[config.mk]
export PLATFORM = ihp-sg13g2
export DESIGN_NAME = sbox_lookup_pipe_flat
export DESIGN_NICKNAME = d
export VERILOG_FILES = /design/src/rtl/sbox_lookup_pipe_if.sv /design/src/rtl/sbox_lookup_pipe.sv /design/src/flat_wrapper.sv
export SDC_FILE = /design/constraint.sdc
export NUM_CORES = 1
export LEC_CHECK = 0
export BUFFER_PORTS_ARGS = -buffer_cell sg13g2_buf_2
export CAP_MARGIN = 20
export CORE_UTILIZATION = 53
export DETAILED_ROUTE_END_ITERATION = 10
export PLACE_DENSITY = 0.77
export SETUP_SLACK_MARGIN = 0.4
export SKIP_LAST_GASP = 1
export SYNTH_ARGS = -nofsm -noshare
export SYNTH_HDL_FRONTEND = slang
export SYNTH_SLANG_ARGS = --single-unit
[constraint.sdc]
create_clock -name clk -period 1 [get_ports clk]
set_input_delay 0.05 -clock clk [delete_from_list [all_inputs] [get_ports clk]]
set_output_delay 0.05 -clock clk [all_outputs]
set_load 0.05 [all_outputs]
[src/rtl/sbox_lookup_pipe_if.sv]
// Valid/ready stream bundle for the S-box lookup engine: input beats in, looked-up beats out.
// The engine uses the slave modport; the upstream/downstream driver uses master.
interface sbox_lookup_pipe_if #(
   parameter int IN_W  = 4,
   parameter int OUT_W = 2,
   parameter int LANES = 2
);
   logic                   in_valid;
   logic                   in_ready;
   logic [LANES*IN_W-1:0]  in_data;
   logic                   out_valid;
   logic                   out_ready;
   logic [LANES*OUT_W-1:0] out_data;

   modport master (
      output in_valid, in_data, out_ready,
      input  in_ready, out_valid, out_data
   );

   modport slave (
      input  in_valid, in_data, out_ready,
      output in_ready, out_valid, out_data
   );
endinterface

[src/rtl/sbox_lookup_pipe.sv]
// Programmable S-box lookup: one shared table applied to LANES inputs per beat,
// 2-stage valid/ready pipeline, table rewritable while the pipeline input stage is empty.
module sbox_lookup_pipe #(
   parameter int IN_W  = 4,
   parameter int OUT_W = 2,
   parameter int LANES = 2
) (
   input  logic             clk,
   input  logic             rst,
   sbox_lookup_pipe_if.slave bus,
   input  logic             tbl_we,
   input  logic [IN_W-1:0]  tbl_addr,
   input  logic [OUT_W-1:0] tbl_wdata,
   input  logic             tbl_lock,
   output logic             tbl_ack,
   output logic             tbl_err,
   output logic             locked
);
   localparam int unsigned DEPTH = 2 ** IN_W;
   // S-DES S1, entry i at bits [2*i +: 2], entry index = row*4 + col
   localparam logic [31:0] S1_FLAT = 32'hC613_D2E4;

   logic [OUT_W-1:0]       tbl [DEPTH];
   logic                   s0_v;
   logic [LANES*IN_W-1:0]  s0_data;
   logic                   out_valid_q;
   logic [LANES*OUT_W-1:0] out_data_q;
   logic [LANES*OUT_W-1:0] lookup;
   logic                   s1_load;
   logic                   accept;
   logic                   wr_ok;
   logic [IN_W-1:0]        x;
   logic [IN_W-1:0]        idx;

   function automatic logic [OUT_W-1:0] reset_entry(input int unsigned i);
      logic [1:0] s1;
      if (IN_W == 4 && OUT_W == 2) begin
         s1 = S1_FLAT[i*2 +: 2];
         return OUT_W'(s1);
      end
      return i[OUT_W-1:0];
   endfunction

   assign s1_load       = s0_v && (!out_valid_q || bus.out_ready);
   assign bus.in_ready  = !rst && (!s0_v || s1_load);
   assign accept        = bus.in_valid && bus.in_ready;
   assign wr_ok         = tbl_we && !locked && !s0_v;
   assign bus.out_valid = out_valid_q;
   assign bus.out_data  = out_data_q;

   // Outer bits of each lane select the row, inner bits the column.
   always_comb begin
      lookup = '0;
      x      = '0;
      idx    = '0;
      for (int unsigned k = 0; k < LANES; k++) begin
         x   = s0_data[k*IN_W +: IN_W];
         idx = {x[IN_W-1], x[0], x[IN_W-2:1]};
         lookup[k*OUT_W +: OUT_W] = tbl[idx];
      end
   end

   always_ff @(posedge clk) begin
      if (rst) begin
         s0_v        <= 1'b0;
         s0_data     <= '0;
         out_valid_q <= 1'b0;
         out_data_q  <= '0;
         tbl_ack     <= 1'b0;
         tbl_err     <= 1'b0;
         locked      <= 1'b0;
         for (int unsigned i = 0; i < DEPTH; i++) begin
            tbl[i] <= reset_entry(i);
         end
      end else begin
         if (accept) begin
            s0_v    <= 1'b1;
            s0_data <= bus.in_data;
         end else if (s1_load) begin
            s0_v <= 1'b0;
         end

         if (s1_load) begin
            out_valid_q <= 1'b1;
            out_data_q  <= lookup;
         end else if (bus.out_ready) begin
            out_valid_q <= 1'b0;
         end

         // Writes only land while S0 is empty, so a beat accepted alongside sees the new entry.
         tbl_ack <= wr_ok;
         tbl_err <= tbl_we && !wr_ok;
         if (wr_ok) begin
            tbl[tbl_addr] <= tbl_wdata;
         end
         if (tbl_lock) begin
            locked <= 1'b1;
         end
      end
   end
endmodule
[src/flat_wrapper.sv]
// flat-port wrapper written by rule: the top's interface ports become plain ports
module sbox_lookup_pipe_flat 
#(
   parameter int IN_W  = 4,
   parameter int OUT_W = 2,
   parameter int LANES = 2
)
  (clk, rst, tbl_we, tbl_addr, tbl_wdata, tbl_lock, tbl_ack, tbl_err, locked, bus_in_valid, bus_in_data, bus_out_ready, bus_in_ready, bus_out_valid, bus_out_data);
  sbox_lookup_pipe_if #(.IN_W(IN_W), .OUT_W(OUT_W), .LANES(LANES)) bus_i ();
  input  logic clk;
  input  logic rst;
  input  logic tbl_we;
  input  logic [IN_W-1:0] tbl_addr;
  input  logic [OUT_W-1:0] tbl_wdata;
  input  logic tbl_lock;
  output logic tbl_ack;
  output logic tbl_err;
  output logic locked;
  input wire logic [$bits(bus_i.in_valid)-1:0] bus_in_valid;
  input wire logic [$bits(bus_i.in_data)-1:0] bus_in_data;
  input wire logic [$bits(bus_i.out_ready)-1:0] bus_out_ready;
  output wire logic [$bits(bus_i.in_ready)-1:0] bus_in_ready;
  output wire logic [$bits(bus_i.out_valid)-1:0] bus_out_valid;
  output wire logic [$bits(bus_i.out_data)-1:0] bus_out_data;
  assign bus_i.in_valid = bus_in_valid;
  assign bus_i.in_data = bus_in_data;
  assign bus_i.out_ready = bus_out_ready;
  assign bus_in_ready = bus_i.in_ready;
  assign bus_out_valid = bus_i.out_valid;
  assign bus_out_data = bus_i.out_data;
  sbox_lookup_pipe #(.IN_W(IN_W), .OUT_W(OUT_W), .LANES(LANES)) u_core (.clk(clk), .rst(rst), .bus(bus_i), .tbl_we(tbl_we), .tbl_addr(tbl_addr), .tbl_wdata(tbl_wdata), .tbl_lock(tbl_lock), .tbl_ack(tbl_ack), .tbl_err(tbl_err), .locked(locked));
endmodule
==> results of run 1 <==
-- layout by cell type (no fill, tap or decap), drive strengths merged --
master,count
nand3b,4
tiehi,49
nor3,3
mux2,52
a21oi,4
dlygate4sd3,10
or4,1
and2,2
a21o,1
o21ai,1
or2,15
nand2b,3
nor2,18
and4,1
mux4,14
nand4,8
nor2b,25
inv,13
nand2,7
buf,85
dfrbpq,49
nand3,6
-- state kept, by name (all words and copies together), names as in the netlist --
name and flops:
u_core.tbl_err 1, u_core.s0_v 1, u_core.bus.out_valid 1, u_core.locked 1, u_core.tbl 32, u_core.tbl_ack 1
u_core.bus.out_data 4, u_core.s0_data 8
-- worst max path at each step --
stage / end / from / depth (start not counted) / slack (ns)
6_report: u_core.tbl[4][0]$_SDFFCE_PN0P_ / u_core.s0_v$_SDFFE_PP0P_ / 6 / -0.02
5_1_grt: u_core.tbl[4][1]$_SDFFCE_PN1P_ / u_core.s0_v$_SDFFE_PP0P_ / 6 / -0.08
4_1_cts: u_core.tbl[3][0]$_SDFFCE_PN1P_ / u_core.s0_v$_SDFFE_PP0P_ / 4 / -0.008
3_5_place_dp: u_core.bus.out_data[2]$_SDFFE_PP0P_ / u_core.s0_data[5]$_SDFFE_PP0P_ / 5 / -0.01
3_3_place_gp: u_core.tbl[8][0]$_SDFFCE_PN1P_ / u_core.s0_v$_SDFFE_PP0P_ / 5 / 0.01
2_1_floorplan: u_core.s0_data[1]$_SDFFE_PP0P_ / u_core.bus.out_valid$_SDFFE_PP0P_ / 4 / -0.06
-- metrics by stage --
step	util	worst slack (ns)	power [mW]	hold WS [ns]
finish	0.710	-0.0217	4.00	0.0315
CTS	0.694	-0.00754	3.97	0.0000526
global placement	0.634	0.0105	3.10	0.231
floorplan	-	-0.0581	3.01	0.145
global route	0.710	-0.0807	4.12	0.0104
detailed placement	0.634	-0.0125	3.10	0.243
-- kinds of logic after synthesis --
family	count (synthesis)
mux	66
buf+inv	19
simple gates	93
compound gates	6
flops	49
other cells	1
-- worst reg2reg max path, stage delays in order, from the launching register on --
cell and delay (ns):
dfrbpq_2 0.20, nor2_2 0.11, buf_1 0.11, and2_1 0.11, nand4_1 0.13, buf_2 0.13
mux2_1 0.13
-- what timing repair did --
item | 4_1_cts | 5_1_grt
hold endpoints to repair | 8 | 2
hold buffers | 8 | 2
endpoints found under the setup margin | 56 | 57
setup buffers | 7 | 7
resized for setup | 34 | 11
cloned | 0 | 0
pin swaps | 9 | 5
-- layer usage --
layer   up-vias  track usage
Metal1     1112            -
Metal2      895        0.189
Metal3       50        0.117
Metal4        2      0.00190
Metal5        -            0
-- layout make-up --
type	instances	area, sq um	area share
inverter	6	32.7	0.00507
timing repair buffer	86	1000	0.156
multi-input combinational	165	2450	0.381
clock inverter	7	38.1	0.00592
clock buffer	9	131	0.0203
sequential	49	2430	0.377
tie	49	356	0.0552
-- where the power goes --
group	switching [mW]	total [mW]	internal, mW
registers	0.0465	2.68	2.63
clock network	0.465	0.818	0.353
logic	0.209	0.501	0.292
==> impl_metrics.json, run 1 <==
{
  "status": "complete, but fails checks",
  "failed_checks": "setup timing",
  "worstSetupStartpointType": "register",
  "taps": 0,
  "dr_total_vias": 2059,
  "slew_viol_final": 0,
  "yosysTopAreaCellShare": 0.485,
  "clock-sinks": 49,
  "synth_common_cells": "mux2_1 (52), dfrbpq_1 (49), nor2b_1 (24)",
  "wl_metal4_um": 339,
  "start_util": 0.546,
  "gp_congestion": 0.471,
  "cts_buffers": 9,
  "synth.area.top_cells": "dfrbpq_1 (48%), mux2_1 (19%), mux4_1 (11%)",
  "viasPerCell": 5.55,
  "drv_fanout": 0,
  "highest_layer": "Metal5",
  "final-setup-viol-count": 2,
  "maxSlewHeadroom": 0.920,
  "crit_family": "simple AND/OR/NAND/NOR gates",
  "skew_ns": 0.00681,
  "grt-ovfl-total": 0,
  "rows": 25,
  "root_buffer": "buf_4",
  "grt_pass1_vias": 2209,
  "slowest_stage": "dfrbpq_2",
  "place_area_sq_um": 5750,
  "rr_worst_depth": 6,
  "dr_wl_metal3_um": 3960,
  "setup_tns_ns": -0.0429,
  "drtPass1Iterations": 4,
  "synth_cells": 234,
  "netlist_area_sq_um": 4950,
  "p_per_area_nw_per_um2": 621,
  "worst-setup-path-type": "register to register",
  "grt_use_total": 0.0747,
  "die_y_um": 132,
  "h-tree-depth": 3,
  "fmax_mhz": 979,
  "antenna_cells": 0,
  "yosysWarnings": 1,
  "wl_metal2_um": 4820,
  "port_buffers": 28,
  "antenna_found_initial": 0,
  "layout_setup_ws_ns": -0.0217,
  "ant_nets": 0,
  "grt_setup_unrepaired": "true",
  "place_hpwl_um": 6960,
  "hold_path_class": "input pin to register",
  "synth.area.mux_share": 0.298,
  "cellLeakagePower_nw": 212,
  "synth-simple-area-share": 0.177,
  "reg2reg_slack_ns": -0.02,
  "grt_pass1_wl_um": 14200,
  "syn_avg_cell_area_sq_um": 21.2,
  "cpPeakStageDelay_ns": 0.20,
  "postLayoutCellArea_sq_um": 6440,
  "drive_gt1_frac": 0.240,
  "fin_crit_ns": 1.02,
  "nets": 386,
  "synth_comb_area_leader": "multiplexers",
  "wl_per_cell_um": 24.6,
  "seq_area_frac_synth": 0.485,
  "placed_cells": 331,
  "drc": 0,
  "r2r_end": "u_core.tbl[4][0]$_SDFFCE_PN0P_",
  "clk_path_buf_depth": 2,
  "instances_no_fill": 371,
  "coreArea_sq_um": 9070,
  "hold_end": "u_core.tbl_err$_SDFF_PP0_",
  "end_kind": "register",
  "hold_viol_final": 0,
  "crit_path_cell_trace": "nor2_2, buf_1, and2_1, nand4_1, buf_2, mux2_1",
  "cts_tree": "done",
  "grt_max_degree": 9,
  "clk_latency_ns": 0.24,
  "worstPathArrival_ns": 1.14,
  "dieArea_sq_um": 17300,
  "clkTransAtPathRegs_ns": 0.05,
  "area_delta_synth_final_pct": 30.1,
  "fillerInstances": 402,
  "worst_pin_slew_ns": 0.201,
  "synth_compound_area_frac": 0.0117,
  "synth.distinct_cells": 26,
  "rr_startpoint": "u_core.s0_v$_SDFFE_PP0P_",
  "synth_xor_area_frac": 0,
  "synth_flop_cell": "dfrbpq_1",
  "io_pins": 29,
  "crit_buf_inv": 2,
  "cp.required_ns": 1.12,
  "yosysMostFrequentCell": "mux2_1",
  "drtIter0Drc": 113,
  "hold-path-cell-count": 3,
  "min_from": "rst",
  "die_w_um": 132,
  "maxCapViolCount": 0,
  "ys_ff_latch": 49,
  "min_period_over_period": 1.02,
  "synth_area_leader_cell": "dfrbpq_1",
  "drt-total-wl_um": 9130,
  "crit_fanout": 5,
  "peakVddDrop_v": 0.00832
}
Note: power is estimated with default switching activity, not from simulation.
==> inputs of run 2 (changes only) <==
CORE_MARGIN = 25   (was unset)
TNS_END_PERCENT = 20   (was unset)
==> impl_metrics.json, run 2 (synthesis results as in run 1) <==
{
  "status": "complete, but fails checks",
  "failed_checks": "setup timing",
  "crit_path_cell_trace": "nor2_2, nand4_1, buf_1, nor2_2, mux2_1",
  "dr_total_vias": 1985,
  "fillerInstances": 454,
  "drtIter0Drc": 100,
  "grt_max_degree": 9,
  "slew_viol_final": 0,
  "crit_buf_inv": 1,
  "cpMostUsedCell": "nor2_2",
  "worstSetupStartpointType": "register",
  "maxCapViolCount": 0,
  "hold_viol_final": 0,
  "worstPathArrival_ns": 1.13,
  "drtPass1Iterations": 4,
  "io_pins": 29,
  "worst-setup-path-type": "register to register",
  "antenna_cells": 0,
  "layout_common_cells": "mux2_1 (52), tiehi (49), dfrbpq_1 (44), buf_2 (33), buf_1 (26)",
  "place_ws_ns": -0.0195,
  "p_per_area_nw_per_um2": 639,
  "final-setup-viol-count": 1,
  "maxSlewHeadroom": 0.917,
  "drt-total-wl_um": 9270,
  "clkTransAtPathRegs_ns": 0.05,
  "place_hpwl_um": 7370,
  "regMostFlops": "u_core.tbl",
  "clk_path_buf_depth": 2,
  "worst_pin_slew_ns": 0.209,
  "antenna_found_initial": 0,
  "setup_tns_ns": -0.00335,
  "grt_use_total": 0.0608,
  "clock-sinks": 49,
  "final_common_cell": "mux2_1",
  "cellLeakagePower_nw": 215,
  "drv_fanout": 0,
  "peakVddDrop_v": 0.00492,
  "dr_wl_metal3_um": 4020,
  "largest_reg_flops": 32,
  "wl_per_cell_um": 26.0,
  "cp.required_ns": 1.12,
  "viasPerCell": 5.56,
  "gp_congestion": 0.498,
  "start_util": 0.546,
  "die_y_um": 147,
  "slowest_stage": "nand4_1",
  "root_buffer": "buf_4",
  "skew_ns": 0.00568,
  "wl_metal2_um": 5110,
  "wl_metal4_um": 146,
  "crit_fanout": 6,
  "ant_nets": 0,
  "grt_pass1_wl_um": 14300,
  "taps": 0,
  "cts_buffers": 9,
  "dieArea_sq_um": 21500,
  "hold_path_class": "input pin to register",
  "area_delta_synth_final_pct": 23.8,
  "layout_setup_ws_ns": -0.00335,
  "rows": 25,
  "end_kind": "register",
  "fmax_mhz": 997,
  "coreArea_sq_um": 9070,
  "h-tree-depth": 3,
  "min_period_over_period": 1.00,
  "die_w_um": 147,
  "crit_family": "simple AND/OR/NAND/NOR gates",
  "grt_pass1_vias": 2094,
  "drc": 0,
  "cts_tree": "done",
  "cpPeakStageDelay_ns": 0.20,
  "clk_latency_ns": 0.24,
  "nets": 372,
  "drive_gt1_frac": 0.188,
  "port_buffers": 28,
  "grt_setup_unrepaired": "true",
  "fin_crit_ns": 1.00,
  "grt-ovfl-total": 0
}
run 2: per-layer routing:
layer | track usage | up-vias | share of wire
Metal1 | - | 1075 | -
Metal2 | 0.158 | 875 | 0.55
Metal3 | 0.0929 | 35 | 0.43
Metal4 | 0 | 0 | 0.016
Metal5 | 0 | - | 0
run 2: stage by stage:
step | instance area (sq um) | utilization | hold slack (ns) | power [mW] | std cells
6_report | 6130 | 0.676 | 0.0214 | 3.92 | 357
2_1_floorplan | 5310 | - | 0.145 | 2.98 | 282
4_1_cts | 6070 | 0.669 | 0.000470 | 3.93 | 353
3_3_place_gp | 5740 | 0.633 | 0.245 | 3.11 | 328
3_5_place_dp | 5740 | 0.633 | 0.245 | 3.11 | 328
5_1_grt | 6130 | 0.676 | 0.00128 | 4.06 | 357
run 2: cell type report:
type	instances	area [sq um]	share of cell area
Clock buffer	9	131	0.0213
Tie cell	49	356	0.0580
Clock inverter	7	38.1	0.00622
Multi-Input combinational cell	165	2430	0.397
Timing Repair Buffer	72	728	0.119
Sequential cell	49	2410	0.393
Inverter	6	32.7	0.00533
run 2: final timing paths:
kind                            slack [ns]                             endpoint  depth (start not counted)                                 from
worst max-delay path                -0.003      u_core.tbl[11][0]$_SDFFCE_PN0P_                          5           u_core.locked$_SDFFE_PP0P_
worst min-delay path                  0.02       u_core.tbl[4][1]$_SDFFCE_PN1P_                          2                         tbl_wdata[1]
worst max register to register      -0.003      u_core.tbl[11][0]$_SDFFCE_PN0P_                          5           u_core.locked$_SDFFE_PP0P_
worst min register to register        0.31  u_core.bus.out_data[1]$_SDFFE_PP0P_                          2  u_core.bus.out_data[1]$_SDFFE_PP0P_
run 2: power by group:
| group | total [mW] | internal [mW] | switching [mW] |
|---|---|---|---|
| clock | 0.802 | 0.353 | 0.449 |
| sequential | 2.67 | 2.63 | 0.0431 |
| combinational | 0.446 | 0.246 | 0.199 |
| total | 3.92 | 3.23 | 0.691 |
run 2: what timing repair did:
action	in CTS	in global routing
resized for setup	9	2
endpoints found under the setup margin	54	56
hold buffers	5	3
setup buffers	4	1
pin swaps	9	2
hold endpoints to repair	5	3
